$ cat config.mk
export PLATFORM = ihp-sg13g2
export DESIGN_NAME = uc_multiciclo_param
export DESIGN_NICKNAME = d
export VERILOG_FILES = /design/src/rtl/uc_pkg.sv /design/src/rtl/uc_alu_dec.sv /design/src/rtl/uc_multiciclo_param.sv
export SDC_FILE = /design/constraint.sdc
export NUM_CORES = 1
export LEC_CHECK = 0
export BUFFER_PORTS_ARGS = -buffer_cell sg13g2_buf_2
export CAP_MARGIN = 10
export CORE_MARGIN = 25
export CORE_UTILIZATION = 59
export DETAILED_ROUTE_END_ITERATION = 7
export HOLD_SLACK_MARGIN = 0.12
export PLACE_DENSITY = 0.88
export SLEW_MARGIN = 20
export SYNTH_ARGS = -nofsm -noshare
export SYNTH_HDL_FRONTEND = slang
export SYNTH_SLANG_ARGS = --single-unit
$ cat constraint.sdc
create_clock -name CLK -period 3.5 [get_ports CLK]
set_input_delay 0.175 -clock CLK [delete_from_list [all_inputs] [get_ports CLK]]
set_output_delay 0.175 -clock CLK [all_outputs]
set_load 0.02 [all_outputs]
$ cat src/rtl/uc_pkg.sv
// Shared encodings for the multicycle control unit: FSM states, ALU codes,
// opcodes and the datapath mux-select / exception-cause values.
package uc_pkg;

    typedef enum logic [3:0] {
        ST_RST    = 4'd0,
        ST_FETCH  = 4'd1,
        ST_DECODE = 4'd2,
        ST_EXEC_R = 4'd3,
        ST_EXEC_I = 4'd4,
        ST_WB_ALU = 4'd5,
        ST_ADDR   = 4'd6,
        ST_MEM_RD = 4'd7,
        ST_MEM_WB = 4'd8,
        ST_MEM_WR = 4'd9,
        ST_BRANCH = 4'd10,
        ST_JAL    = 4'd11,
        ST_LUI    = 4'd12,
        ST_EXCEPT = 4'd13
    } state_t;

    localparam logic [2:0] ALU_NONE = 3'b000;
    localparam logic [2:0] ALU_ADD  = 3'b001;
    localparam logic [2:0] ALU_SUB  = 3'b010;
    localparam logic [2:0] ALU_AND  = 3'b011;
    localparam logic [2:0] ALU_XOR  = 3'b110;

    localparam logic [6:0] OP_R      = 7'b0110011;
    localparam logic [6:0] OP_I      = 7'b0010011;
    localparam logic [6:0] OP_LOAD   = 7'b0000011;
    localparam logic [6:0] OP_STORE  = 7'b0100011;
    localparam logic [6:0] OP_BRANCH = 7'b1100011;
    localparam logic [6:0] OP_JAL    = 7'b1101111;
    localparam logic [6:0] OP_LUI    = 7'b0110111;

    localparam logic [2:0] F3_BEQ = 3'b000;
    localparam logic [2:0] F3_BNE = 3'b001;

    localparam logic [1:0] SRCA_PC     = 2'b00;
    localparam logic [1:0] SRCA_A      = 2'b01;
    localparam logic [1:0] SRCA_OLDPC  = 2'b10;
    localparam logic [1:0] SRCB_B      = 2'b00;
    localparam logic [1:0] SRCB_4      = 2'b01;
    localparam logic [1:0] SRCB_IMM    = 2'b10;
    localparam logic [1:0] SRCB_IMM_SH = 2'b11;

    localparam logic [1:0] PCSRC_ALU    = 2'b00;
    localparam logic [1:0] PCSRC_ALUOUT = 2'b01;
    localparam logic [1:0] PCSRC_EXC    = 2'b11;

    localparam logic [1:0] M2R_ALUOUT = 2'b00;
    localparam logic [1:0] M2R_MDR    = 2'b01;
    localparam logic [1:0] M2R_PC     = 2'b10;
    localparam logic [1:0] M2R_IMM    = 2'b11;

    localparam logic [1:0] CAUSE_NONE    = 2'b00;
    localparam logic [1:0] CAUSE_ILLEGAL = 2'b01;
    localparam logic [1:0] CAUSE_TIMEOUT = 2'b10;

    function automatic logic is_mem_state(input state_t s);
        return (s == ST_FETCH) || (s == ST_MEM_RD) || (s == ST_MEM_WR);
    endfunction

endpackage

$ cat src/rtl/uc_alu_dec.sv
// Combinational ALU operation decode from FUNCT3/FUNCT7_5.
// Immediate-form instructions ignore FUNCT7_5 (there is no subi).
module uc_alu_dec
    import uc_pkg::*;
(
    input  logic [2:0] funct3,
    input  logic       funct7_5,
    input  logic       is_imm,
    output logic [2:0] alu_sel
);

    always_comb begin
        alu_sel = ALU_ADD;
        case (funct3)
            3'b000:  alu_sel = (funct7_5 && !is_imm) ? ALU_SUB : ALU_ADD;
            3'b111:  alu_sel = ALU_AND;
            3'b100:  alu_sel = ALU_XOR;
            default: alu_sel = ALU_ADD;
        endcase
    end

endmodule

$ cat src/rtl/uc_multiciclo_param.sv
// Multicycle control unit for the 64-bit RISC-V datapath: memory handshake
// with bounded wait, branch/jal/lui/load/store sequencing and exception entry.
module uc_multiciclo_param
    import uc_pkg::*;
#(
    parameter int MEM_TIMEOUT = 16,
    parameter int EXC_ENABLE  = 1,
    parameter int CNT_W       = 8
) (
    input  logic       CLK,
    input  logic       RESET,
    input  logic [6:0] IR6_0,
    input  logic [2:0] FUNCT3,
    input  logic       FUNCT7_5,
    input  logic       ALU_ZERO,
    input  logic       MEM_READY,
    output logic       MEM_REQ,
    output logic       MEM32_WIRE,
    output logic       IR_WIRE,
    output logic       LOAD_A,
    output logic       LOAD_B,
    output logic       LOAD_ALUOUT,
    output logic       LOAD_MDR,
    output logic       LOAD_OLDPC,
    output logic [1:0] ALU_SRCA,
    output logic [1:0] ALU_SRCB,
    output logic [2:0] ALU_SELECTOR,
    output logic       PC_WRITE,
    output logic [1:0] PC_SRC,
    output logic [1:0] MEM_TO_REG,
    output logic       BANCO_WIRE,
    output logic       EPC_WRITE,
    output logic [1:0] CAUSE,
    output logic [3:0] STATE_DBG
);

    state_t           state_q, state_nxt;
    logic [CNT_W-1:0] cnt_q;
    logic             first_q;
    logic [1:0]       cause_q, cause_nxt;
    logic [2:0]       dec_sel;
    logic             timeout;

    uc_alu_dec u_alu_dec (
        .funct3   (FUNCT3),
        .funct7_5 (FUNCT7_5),
        .is_imm   (state_q == ST_EXEC_I),
        .alu_sel  (dec_sel)
    );

    // The limit is hit on the cycle the counter would reach MEM_TIMEOUT; a
    // MEM_READY in that same cycle still completes the access.
    assign timeout = (EXC_ENABLE != 0) && !MEM_READY &&
                     (cnt_q == CNT_W'(MEM_TIMEOUT - 1));

    always_ff @(posedge CLK or posedge RESET) begin
        if (RESET) begin
            state_q <= ST_RST;
            cnt_q   <= '0;
            first_q <= 1'b0;
            cause_q <= CAUSE_NONE;
        end else begin
            state_q <= state_nxt;
            first_q <= (state_nxt != state_q);
            if (state_nxt != state_q)
                cnt_q <= '0;
            else if (is_mem_state(state_q) && !MEM_READY && (cnt_q != '1))
                cnt_q <= cnt_q + 1'b1;
            if (state_nxt == ST_EXCEPT)
                cause_q <= cause_nxt;
        end
    end

    always_comb begin
        state_nxt    = state_q;
        cause_nxt    = cause_q;
        MEM_REQ      = 1'b0;
        MEM32_WIRE   = 1'b0;
        IR_WIRE      = 1'b0;
        LOAD_A       = 1'b0;
        LOAD_B       = 1'b0;
        LOAD_ALUOUT  = 1'b0;
        LOAD_MDR     = 1'b0;
        LOAD_OLDPC   = 1'b0;
        ALU_SRCA     = SRCA_PC;
        ALU_SRCB     = SRCB_B;
        ALU_SELECTOR = ALU_NONE;
        PC_WRITE     = 1'b0;
        PC_SRC       = PCSRC_ALU;
        MEM_TO_REG   = M2R_ALUOUT;
        BANCO_WIRE   = 1'b0;
        EPC_WRITE    = 1'b0;
        case (state_q)
            ST_RST: state_nxt = ST_FETCH;
            ST_FETCH: begin
                MEM_REQ      = 1'b1;
                LOAD_OLDPC   = first_q;
                ALU_SRCA     = SRCA_PC;
                ALU_SRCB     = SRCB_4;
                ALU_SELECTOR = ALU_ADD;
                if (MEM_READY) begin
                    IR_WIRE   = 1'b1;
                    PC_WRITE  = 1'b1;
                    state_nxt = ST_DECODE;
                end else if (timeout) begin
                    cause_nxt = CAUSE_TIMEOUT;
                    state_nxt = ST_EXCEPT;
                end
            end
            ST_DECODE: begin
                LOAD_A       = 1'b1;
                LOAD_B       = 1'b1;
                LOAD_ALUOUT  = 1'b1;
                ALU_SRCA     = SRCA_OLDPC;
                ALU_SRCB     = SRCB_IMM_SH;
                ALU_SELECTOR = ALU_ADD;
                case (IR6_0)
                    OP_R:              state_nxt = ST_EXEC_R;
                    OP_I:              state_nxt = ST_EXEC_I;
                    OP_LOAD, OP_STORE: state_nxt = ST_ADDR;
                    OP_BRANCH:         state_nxt = ST_BRANCH;
                    OP_JAL:            state_nxt = ST_JAL;
                    OP_LUI:            state_nxt = ST_LUI;
                    default: begin
                        if (EXC_ENABLE != 0) begin
                            cause_nxt = CAUSE_ILLEGAL;
                            state_nxt = ST_EXCEPT;
                        end else begin
                            state_nxt = ST_FETCH;
                        end
                    end
                endcase
            end
            ST_EXEC_R, ST_EXEC_I: begin
                ALU_SRCA     = SRCA_A;
                ALU_SRCB     = (state_q == ST_EXEC_I) ? SRCB_IMM : SRCB_B;
                ALU_SELECTOR = dec_sel;
                LOAD_ALUOUT  = 1'b1;
                state_nxt    = ST_WB_ALU;
            end
            ST_WB_ALU: begin
                BANCO_WIRE = 1'b1;
                MEM_TO_REG = M2R_ALUOUT;
                state_nxt  = ST_FETCH;
            end
            ST_ADDR: begin
                ALU_SRCA     = SRCA_A;
                ALU_SRCB     = SRCB_IMM;
                ALU_SELECTOR = ALU_ADD;
                LOAD_ALUOUT  = 1'b1;
                state_nxt    = (IR6_0 == OP_LOAD) ? ST_MEM_RD : ST_MEM_WR;
            end
            ST_MEM_RD, ST_MEM_WR: begin
                MEM_REQ    = 1'b1;
                MEM32_WIRE = (state_q == ST_MEM_WR);
                if (MEM_READY) begin
                    LOAD_MDR  = (state_q == ST_MEM_RD);
                    state_nxt = (state_q == ST_MEM_RD) ? ST_MEM_WB : ST_FETCH;
                end else if (timeout) begin
                    cause_nxt = CAUSE_TIMEOUT;
                    state_nxt = ST_EXCEPT;
                end
            end
            ST_MEM_WB: begin
                BANCO_WIRE = 1'b1;
                MEM_TO_REG = M2R_MDR;
                state_nxt  = ST_FETCH;
            end
            ST_BRANCH: begin
                ALU_SRCA     = SRCA_A;
                ALU_SRCB     = SRCB_B;
                ALU_SELECTOR = ALU_SUB;
                if (((FUNCT3 == F3_BEQ) && ALU_ZERO) || ((FUNCT3 == F3_BNE) && !ALU_ZERO)) begin
                    PC_WRITE = 1'b1;
                    PC_SRC   = PCSRC_ALUOUT;
                end
                state_nxt = ST_FETCH;
            end
            ST_JAL: begin
                BANCO_WIRE = 1'b1;
                MEM_TO_REG = M2R_PC;
                PC_WRITE   = 1'b1;
                PC_SRC     = PCSRC_ALUOUT;
                state_nxt  = ST_FETCH;
            end
            ST_LUI: begin
                BANCO_WIRE = 1'b1;
                MEM_TO_REG = M2R_IMM;
                state_nxt  = ST_FETCH;
            end
            ST_EXCEPT: begin
                EPC_WRITE = 1'b1;
                PC_WRITE  = 1'b1;
                PC_SRC    = PCSRC_EXC;
                state_nxt = ST_FETCH;
            end
            default: state_nxt = ST_RST;
        endcase
    end

    assign CAUSE     = cause_q;
    assign STATE_DBG = state_q;

endmodule

==> qor.yml, run 1 <==
cts.sinks: 15
whs_ps: 295
preCtsSetupSlack_ps: 1790
fin_crit_sh: 0.504
combPwrFrac: 0.546
syn_area_sq_mm: 0.00254
cts_made_buffers: 5
wl_metal2_mm: 3.08
io_pins: 43
critical-path-slowest-cell: "dfrbpq_1"
dieWidth_microns: 116
synth_area_leader_cell: "dfrbpq_1"
power.share.switching: 0.417
synth_cells: 204
drt_iter0_markers: 167
start_util: 0.648
final_antenna_net_count: 0
cp-start-kind: "flip-flop"
reg2reg_depth: 9
wl_metal4_microns: 285
synth.avg_cell_area_sq_um: 12.5
endpoint_kind: "flip-flop"
cp-startpoint: "STATE_DBG[0]"
grt_pass1_wl_mm: 9.78
synth.net_count: 219
setup_viol: 0
path_clk_slew_ps: 50
worst_path_most_repeated_cell: "buf_1"
die_area_sq_mm: 0.0134
ys_ff_latch: 15
crit_end: "cnt_q[4]"
min_path_type: "flip-flop to flip-flop"
yosys_warnings: 1
clockPowerShare: 0.084
irDropWorstVdd_mv: 3.83
p_leak_uw: 0.0753
final_core_util: 0.745
cp_max_fo: 8
crit_required_ps: 3560
p_per_area_mw_per_mm2: 275
cts_max_level: 2
grt_usage: 0.0618
place_hpwl_mm: 5.08
hp-start: "CAUSE[1]"
worstPathCellList: "buf_1 > buf_1 > nor2b_2 > mux2_2 > a221oi_1 > o21ai_1 > a221oi_1 > buf_1 > and3_1"
timing.rr.end: "cnt_q[4]"
final.min_clock_period_ps: 1760
wl_per_cell_microns: 24.0
slew_headroom: 0.892
row_count: 16
nFillCells: 204
synthTopCellsByArea: "dfrbpq_1 29%, nand2_1 6.6%, nor2_1 6.3%"
final_common_cell: "buf_2"
crit_type: "flip-flop to flip-flop"
cts_tree: "built"
p_int_uw: 469
drc: 0
vias: 1621
clock_latency_ps: 190
hold_buffers: 0
die_y_microns: 116
seqPwrFrac: 0.370
status: "finished clean"
switching_power_uw: 335
slew_viol_final: 0
gp_congestion: 0.542
antenna_found_initial: 0
seqCellArea_sq_um: 735
fin_nets: 268
core_area_sq_mm: 0.00392
synth-seq-area-share: 0.289
vias_per_cell: 6.43
drtPass1Iterations: 4
grt.overflow.total: 0
fmax_mhz: 567
layout-drive-gt1-share: 0.210
post_cts_resized: 0
wl_metal3_mm: 2.67
postCtsSetupBuffers: 0
drv_fanout: 0
fin_ws_ps: 1740
area_growth_pct: 14.9
final_cell_mix: "47 x buf_2, 23 x nand2_1, 22 x nor2_1"
clk_path_buf_depth: 2
ys_types: 32
diodes: 0
grt_max_degree: 9
grt_pass1_vias: 1557
rsz0062_at_grt: "no"
wl_mm: 6.05
hold_viol: 0
p_total_uw: 804
worst_slew_pin_slew_ps: 270
slowest_delay_ps: 230
worstPathArrival_ps: 1830
skew_ps: 7.85
multi_input_area_sq_mm: 0.00159
nWellTaps: 0
tns_ps: 0
portBuffers: 42
synth_top_area_frac: 0.289
r2r_start: "STATE_DBG[0]"
cap_viol_max_count: 0
r2r_slack_ps: 1740
clockRootBuffer: "buf_2"
==> how the worst min path moves through the flow <==
| stage | end | slack (ps) | cells past startpoint |
|---|---|---|---|
| global placement | CAUSE[1] | 280 | 2 |
| CTS | CAUSE[1] | 300 | 2 |
| finish | CAUSE[1] | 290 | 2 |
| detailed placement | CAUSE[1] | 280 | 2 |
| global route | CAUSE[1] | 310 | 2 |
| floorplan | CAUSE[1] | 320 | 2 |
==> final cells by class <==
| type | instances | area share |
|---|---|---|
| Clock buffer | 5 | 0.0155 |
| Timing Repair Buffer | 55 | 0.163 |
| Inverter | 13 | 0.0249 |
| Clock inverter | 1 | 0.00186 |
| Sequential cell | 15 | 0.252 |
| Multi-Input combinational cell | 163 | 0.543 |
==> logic make-up after synthesis <==
kind of cell	after synthesis	share of synthesized area
buffers and inverters	26	0.0864
AOI/OAI and AO/OA	40	0.163
muxes	1	0.00786
xor gates and xnor gates	8	0.0457
DFF	15	0.289
and+or+nand+nor	114	0.408
==> worst max-delay path, delay by kind of cell (launching register included) <==
family | cells | cell delay [ps]
DFF | 1 | 230
and+or+nand+nor | 2 | 230
muxes | 1 | 170
buffers and inverters | 3 | 490
AOI/OAI and AO/OA | 3 | 520
==> metal layers <==
layer,vias up,share of wire,track usage
Metal5,-,0.0040,0
Metal3,95,0.44,0.0983
Metal4,3,0.047,0
Metal1,801,-,-
Metal2,722,0.51,0.155
==> Yosys cell counts, drive strengths merged <==
master / number
xnor2: 6
nand3b: 3
inv: 13
nor2: 23
and2: 15
and4: 2
a21o: 4
a21oi: 11
or2: 3
a22oi: 5
dfrbpq: 15
nand3: 9
nand4: 2
nor4: 2
buf: 13
nand2b: 4
xor2: 2
or3: 1
nand2: 24
o21ai: 15
a221oi: 5
nor3: 7
mux2: 1
and3: 11
nor2b: 8
==> power by group through the flow <==
stage	Combinational [uW]	Sequential, uW	Clock [uW]
floorplan	303	304	0
global placement	430	300	0
finish	439	297	67.8
detailed placement	438	301	0
CTS	440	298	68.6
global route	485	301	74.6
==> metrics by stage <==
step,area (sq um),std cells
3_5_place_dp,2870,246
3_3_place_gp,2870,246
2_1_floorplan,2540,204
5_1_grt,2920,252
4_1_cts,2920,252
6_report,2920,252
==> flip-flops by register name, indices dropped and copies added, names as in the netlist <==
| name | flops |
|---|---|
| CAUSE | 2 |
| STATE_DBG | 4 |
| cnt_q | 8 |
| first_q | 1 |
No activity file was read; power rests on OpenSTA's default activity.
==> run 2: changes to the inputs <==
CORE_UTILIZATION = 49   (was 59)
PLACE_DENSITY = 0.77   (was 0.88)
clock period = 1.6 ns   (was 3.5 ns; I/O delays follow)
==> qor.yml, run 2 (synthesized netlist as in run 1, its figures left out) <==
place_hpwl_mm: 4.89  # was 5.08 mm
final_common_cell: "buf_2"  # unchanged
p_leak_uw: 0.126  # was 0.0753 uW
vias: 1507  # was 1621
start_util: 0.522  # was 0.648
hold_buffers: 0  # unchanged
antenna_found_initial: 0  # unchanged
crit_required_ps: 1660  # was 3560 ps
cts.sinks: 15  # unchanged
clk_path_buf_depth: 2  # unchanged
largest_register_ffs: 8  # unchanged
row_count: 18  # was 16
crit_end: "cnt_q[4]"  # unchanged
min_path_type: "input port to flip-flop"  # was flip-flop to flip-flop
grt.overflow.total: 0  # unchanged
r2r_start: "STATE_DBG[2]"  # was STATE_DBG[0]
cap_viol_max_count: 0  # unchanged
endpoint_kind: "flip-flop"  # unchanged
slew_viol_final: 0  # unchanged
largest_register: "cnt_q"  # unchanged
preCtsSetupSlack_ps: 68.6  # was 1790 ps
cp_max_fo: 8  # unchanged
wl_metal4_microns: 35  # was 285 microns
cp-startpoint: "STATE_DBG[2]"  # was STATE_DBG[0]
rsz0062_at_grt: "no"  # unchanged
drt_iter0_markers: 102  # was 167
nFillCells: 294  # was 204
wl_mm: 5.84  # was 6.05 mm
area_growth_pct: 18.6  # was 14.9%
final.min_clock_period_ps: 1500  # was 1760 ps
cp-start-kind: "flip-flop"  # unchanged
r2r_slack_ps: 100  # was 1740 ps
top_layer: "Metal4"  # was Metal5
drv_fanout: 0  # unchanged
wl_metal2_mm: 3.05  # was 3.08 mm
path_clk_slew_ps: 40  # was 50 ps
wl_per_cell_microns: 22.6  # was 24.0 microns
core_area_sq_mm: 0.00487  # was 0.00392 sq mm
setup_viol: 0  # unchanged
final_antenna_net_count: 0  # unchanged
drtPass1Iterations: 4  # unchanged
post_cts_resized: 0  # unchanged
reg2reg_depth: 9  # unchanged
final_core_util: 0.619  # was 0.745
wl_metal3_mm: 2.75  # was 2.67 mm
grt_pass1_wl_mm: 9.08  # was 9.78 mm
status: "finished clean"  # unchanged
die_y_microns: 122  # was 116 microns
postCtsSetupBuffers: 0  # unchanged
worst_slew_pin_slew_ps: 230  # was 270 ps
grt_pass1_vias: 1492  # was 1557
diodes: 0  # unchanged
die_area_sq_mm: 0.0149  # was 0.0134 sq mm
nWellTaps: 0  # unchanged
gp_congestion: 0.499  # was 0.542
tns_ps: 0  # unchanged
portBuffers: 42  # unchanged
io_pins: 43  # unchanged
skew_ps: 4.48  # was 7.85 ps
cts_made_buffers: 5  # unchanged
hold_viol: 0  # unchanged
clockRootBuffer: "buf_4"  # was buf_2
final_cell_mix: "45 x buf_2, 23 x nand2_1, 22 x nor2_1, 16 x buf_1"  # was 47 x buf_2, 23 x nand2_1, 22 x nor2_1
drc: 0  # unchanged
grt_max_degree: 9  # unchanged
clock_latency_ps: 180  # was 190 ps
vias_per_cell: 5.84  # was 6.43
fmax_mhz: 665  # was 567 MHz
cts_max_level: 2  # unchanged
fin_ws_ps: 96.0  # was 1740 ps
timing.rr.end: "cnt_q[4]"  # unchanged
layout-drive-gt1-share: 0.229  # was 0.210
slew_headroom: 0.908  # was 0.892
worstPathArrival_ps: 1560  # was 1830 ps
fin_crit_sh: 0.940  # was 0.504
fin_nets: 274  # was 268
grt_usage: 0.0550  # was 0.0618
cts_tree: "built"  # unchanged
irDropWorstVdd_mv: 7.01  # was 3.83 mV
dieWidth_microns: 122  # was 116 microns
p_per_area_mw_per_mm2: 613  # was 275 mW/mm^2
crit_type: "flip-flop to flip-flop"  # unchanged
run 2: cell count changes in the layout (fill, tap and decap cells not counted), sizes merged:
cell | previous run | this run
buf | 60 | 66
run 2: per-stage QoR:
stage               hold WS [ps]  instance area (sq um)  power, uW  instances
finish                       188                   3010       1850        258
global route                 217                   3010       1980        258
CTS                          187                   2990       1850        258
detailed placement           282                   2910       1640        252
global placement             291                   2910       1630        252
floorplan                    250                   2540       1330        204
run 2: worst min path at each step:
| stage | cells after the start | to | from |
|---|---|---|---|
| final | 3 | STATE_DBG[0] | MEM_READY |
| after CTS | 3 | STATE_DBG[0] | MEM_READY |
| after global placement | 2 | CAUSE[1] | CAUSE[1] |
| after detailed placement | 2 | CAUSE[1] | CAUSE[1] |
| after floorplan | 3 | STATE_DBG[0] | MEM_READY |
| after global routing | 3 | STATE_DBG[0] | MEM_READY |
run 2: layout make-up:
class	count	area, sq um	share of cell area
clock buffer	5	72.6	0.0241
clock inverter	1	5.44	0.00181
inverter	13	72.6	0.0241
multi-input combinational	163	1600	0.531
sequential	15	737	0.245
timing repair buffer	61	524	0.174
run 2: metal layers:
metal,track usage,vias to the layer above
Metal1,-,811
Metal4,0,0
Metal5,0,-
Metal2,0.136,681
Metal3,0.0892,15
run 2: report_power, final:
part | internal [uW] | switching, uW | total (uW)
Clock | 116 | 84.1 | 200
Sequential | 606 | 51.1 | 657
Combinational | 387 | 602 | 989
Total | 1110 | 737 | 1850
run 2: worst max-delay path: stages, from the launching register on:
cell and delay (ps):
dfrbpq_1 260, buf_1 130, nor2_2 60, nand2_2 60
inv_2 60, a221oi_1 220, o21ai_1 110, a221oi_1 190
buf_2 160, and3_1 130
==> run 3: changes to the inputs <==
ABC_AREA = 1   (was not set)
CORE_UTILIZATION = 48   (was 49)
SLEW_MARGIN = 40   (was 20)
==> qor.yml, run 3 <==
final_cell_mix: "55 x nand2_1, 47 x buf_2, 31 x inv_1, 24 x nor2_1"  # was 45 x buf_2, 23 x nand2_1, 22 x nor2_1, 16 x buf_1
fmax_mhz: 700  # was 665 MHz
cp-start-kind: "flip-flop"  # unchanged
switching_power_uw: 844  # was 737 uW
power.share.switching: 0.435  # was 0.399
drv_fanout: 0  # unchanged
vias_per_cell: 5.17  # was 5.84
synth-seq-area-share: 0.320  # was 0.289
largest_register: "cnt_q"  # unchanged
antenna_found_initial: 0  # unchanged
vias: 1365  # was 1507
nWellTaps: 0  # unchanged
min_path_type: "input port to flip-flop"  # unchanged
fin_crit_sh: 0.893  # was 0.940
die_y_microns: 119  # was 122 microns
p_leak_uw: 0.111  # was 0.126 uW
start_util: 0.521  # was 0.522
wl_mm: 5.16  # was 5.84 mm
synth_area_leader_cell: "dfrbpq_1"  # unchanged
nFillCells: 263  # was 294
skew_ps: 7.31  # was 4.48 ps
drc: 0  # unchanged
p_total_uw: 1940  # was 1850 uW
layout-drive-gt1-share: 0.258  # was 0.229
ys_types: 24  # was 32
clk_path_buf_depth: 2  # unchanged
synthMuxAreaShare: 0  # was 0.00786
clock_latency_ps: 180  # about the same
synth-compound-area-share: 0.0750  # was 0.163
p_int_uw: 1100  # was 1110 uW
largest_register_ffs: 8  # unchanged
synthTopCellsByArea: "dfrbpq_1 32%, nand2_1 17%, nor2_1 8.2%"  # was dfrbpq_1 29%, nand2_1 6.6%, nor2_1 6.3%
cts_tree: "built"  # unchanged
core_area_sq_mm: 0.00441  # was 0.00487 sq mm
dieWidth_microns: 119  # was 122 microns
finalNonFillerCells: 264  # was 258
combPwrFrac: 0.561  # was 0.536
diodes: 0  # unchanged
portBuffers: 42  # unchanged
synth_common_cells: "55 x nand2_1, 30 x inv_1, 26 x nor2_1, 15 x dfrbpq_1, 12 x nand3_1"  # was 23 x nand2_1, 22 x nor2_1, 15 x and2_1, 15 x dfrbpq_1, 15 x o21ai_1
synth_top_area_frac: 0.320  # was 0.289
cts_max_level: 2  # unchanged
cts.sinks: 15  # unchanged
synth_comb_area_leader: "simple AND/OR/NAND/NOR gates"  # unchanged
ys_ff_latch: 15  # unchanged
drt_iter0_markers: 71  # was 102
final.min_clock_period_ps: 1430  # was 1500 ps
synth_xor_area_frac: 0.0253  # was 0.0457
yosysMostFrequentCell: "nand2_1"  # unchanged
final_common_cell: "nand2_1"  # was buf_2
grt_usage: 0.0501  # was 0.0550
worstPathArrival_ps: 1480  # was 1560 ps
grt_max_degree: 9  # unchanged
endpoint_kind: "flip-flop"  # unchanged
seqPwrFrac: 0.364  # was 0.356
worst_slew_pin_slew_ps: 267  # was 230 ps
slew_viol_final: 0  # unchanged
hold_viol: 0  # unchanged
wl_per_cell_microns: 19.5  # was 22.6 microns
clockRootBuffer: "buf_2"  # was buf_4
slew_headroom: 0.894  # was 0.908
status: "finished clean"  # unchanged
grt_pass1_wl_mm: 8.14  # was 9.08 mm
fin_nets: 280  # was 274
whs_ps: 235  # was 188 ps
crit_type: "flip-flop to flip-flop"  # unchanged
hold_buffers: 0  # unchanged
gp_congestion: 0.544  # was 0.499
place_hpwl_mm: 4.41  # was 4.89 mm
die_area_sq_mm: 0.0142  # was 0.0149 sq mm
tns_ps: 0  # unchanged
synth_flop_cell: "dfrbpq_1"  # unchanged
synth_cells: 208  # was 204
synthSimpleGateAreaFrac: 0.487  # was 0.408
synth.avg_cell_area_sq_um: 11.1  # was 12.5 sq um
place_inst: 255  # was 252
final_antenna_net_count: 0  # unchanged
synth.net_count: 223  # was 219
row_count: 17  # was 18
path_clk_slew_ps: 50  # was 40 ps
crit_required_ps: 1650  # was 1660 ps
rsz0062_at_grt: "no"  # unchanged
grt_pass1_vias: 1395  # was 1492
io_pins: 43  # unchanged
setup_viol: 0  # unchanged
area_growth_pct: 21.9  # was 18.6%
cap_viol_max_count: 0  # unchanged
syn_area_sq_mm: 0.00230  # was 0.00254 sq mm
p_per_area_mw_per_mm2: 693  # was 613 mW/mm^2
clockPowerShare: 0.076  # was 0.108
cts_made_buffers: 5  # unchanged
grt.overflow.total: 0  # unchanged
irDropWorstVdd_mv: 9.47  # was 7.01 mV
drtPass1Iterations: 4  # unchanged
cp_max_fo: 8  # unchanged
yosys_warnings: 1  # unchanged
-- run 3: changes by cell type after synthesis, sizes merged, moves of 10 or more --
| cell | delta |
|---|---|
| nor2 | +10 |
| and2 | -13 |
| nand2 | +35 |
| buf | -10 |
| inv | +20 |
| and3 | -10 |
-- run 3: area by class of cell --
class | count | area [sq um] | area share
clock inverter | 1 | 5.44 | 0.00194
inverter | 33 | 192 | 0.0687
multi-input combinational | 157 | 1360 | 0.484
sequential | 15 | 740 | 0.264
timing repair buffer | 53 | 461 | 0.165
clock buffer | 5 | 45.4 | 0.0162
-- run 3: metal layers --
metal	wire (microns)	track usage	vias to the layer above
Metal2	2660	0.117	592
Metal3	2500	0.0864	0
Metal4	0	0	0
Metal5	0	0	-
Metal1	-	-	773
-- run 3: what timing repair did --
item                                    4_1_cts  5_1_grt
endpoints found under the setup margin        0        4
resized for setup                             0        5
setup buffers                                 0        3
-- run 3: power by group through the flow --
stage / sequential [uW] / combinational (uW) / clock, uW
final: 706 / 1090 / 147
after global placement: 703 / 1090 / 0
after CTS: 700 / 1090 / 148
after global routing: 717 / 1210 / 167
after detailed placement: 707 / 1090 / 0
after floorplan: 732 / 653 / 0
-- run 3: path summary, 6_finish.rpt --
check / startpoint / to / slack (ps) / cells past startpoint
max in group asynchronous: RESET / cnt_q[3] / 1040 / 3
min: IR6_0[5] / STATE_DBG[1] / 230 / 5
max: STATE_DBG[1] / cnt_q[7] / 170 / 11
max reg2reg: STATE_DBG[1] / cnt_q[7] / 170 / 11
min in group asynchronous: RESET / STATE_DBG[1] / 270 / 2
min reg2reg: CAUSE[1] / CAUSE[1] / 300 / 2
-- run 3: per-stage QoR --
step,cell area [sq um],utilization,worst slack (ps)
5_1_grt,2800,0.635,37.0
2_1_floorplan,2300,-,196
6_report,2800,0.635,171
4_1_cts,2770,0.627,65.8
3_3_place_gp,2720,0.616,128
3_5_place_dp,2720,0.616,56.0
-- run 3: cells by family after synthesis --
family / count (synthesis)
compound gates: 19
xor+xnor: 4
buf+inv: 36
flops: 15
simple gates: 134
-- run 3: worst max-delay path: stages (launching register included) --
cell      delay [ps]
dfrbpq_2         230
nand2_1           60
inv_1             70
nand2_2           60
nand3_1          160
and2_1           140
nor2_1           110
nand3_1           90
nand2_1           70
nand2_2           90
buf_1            120
nor3_1           100
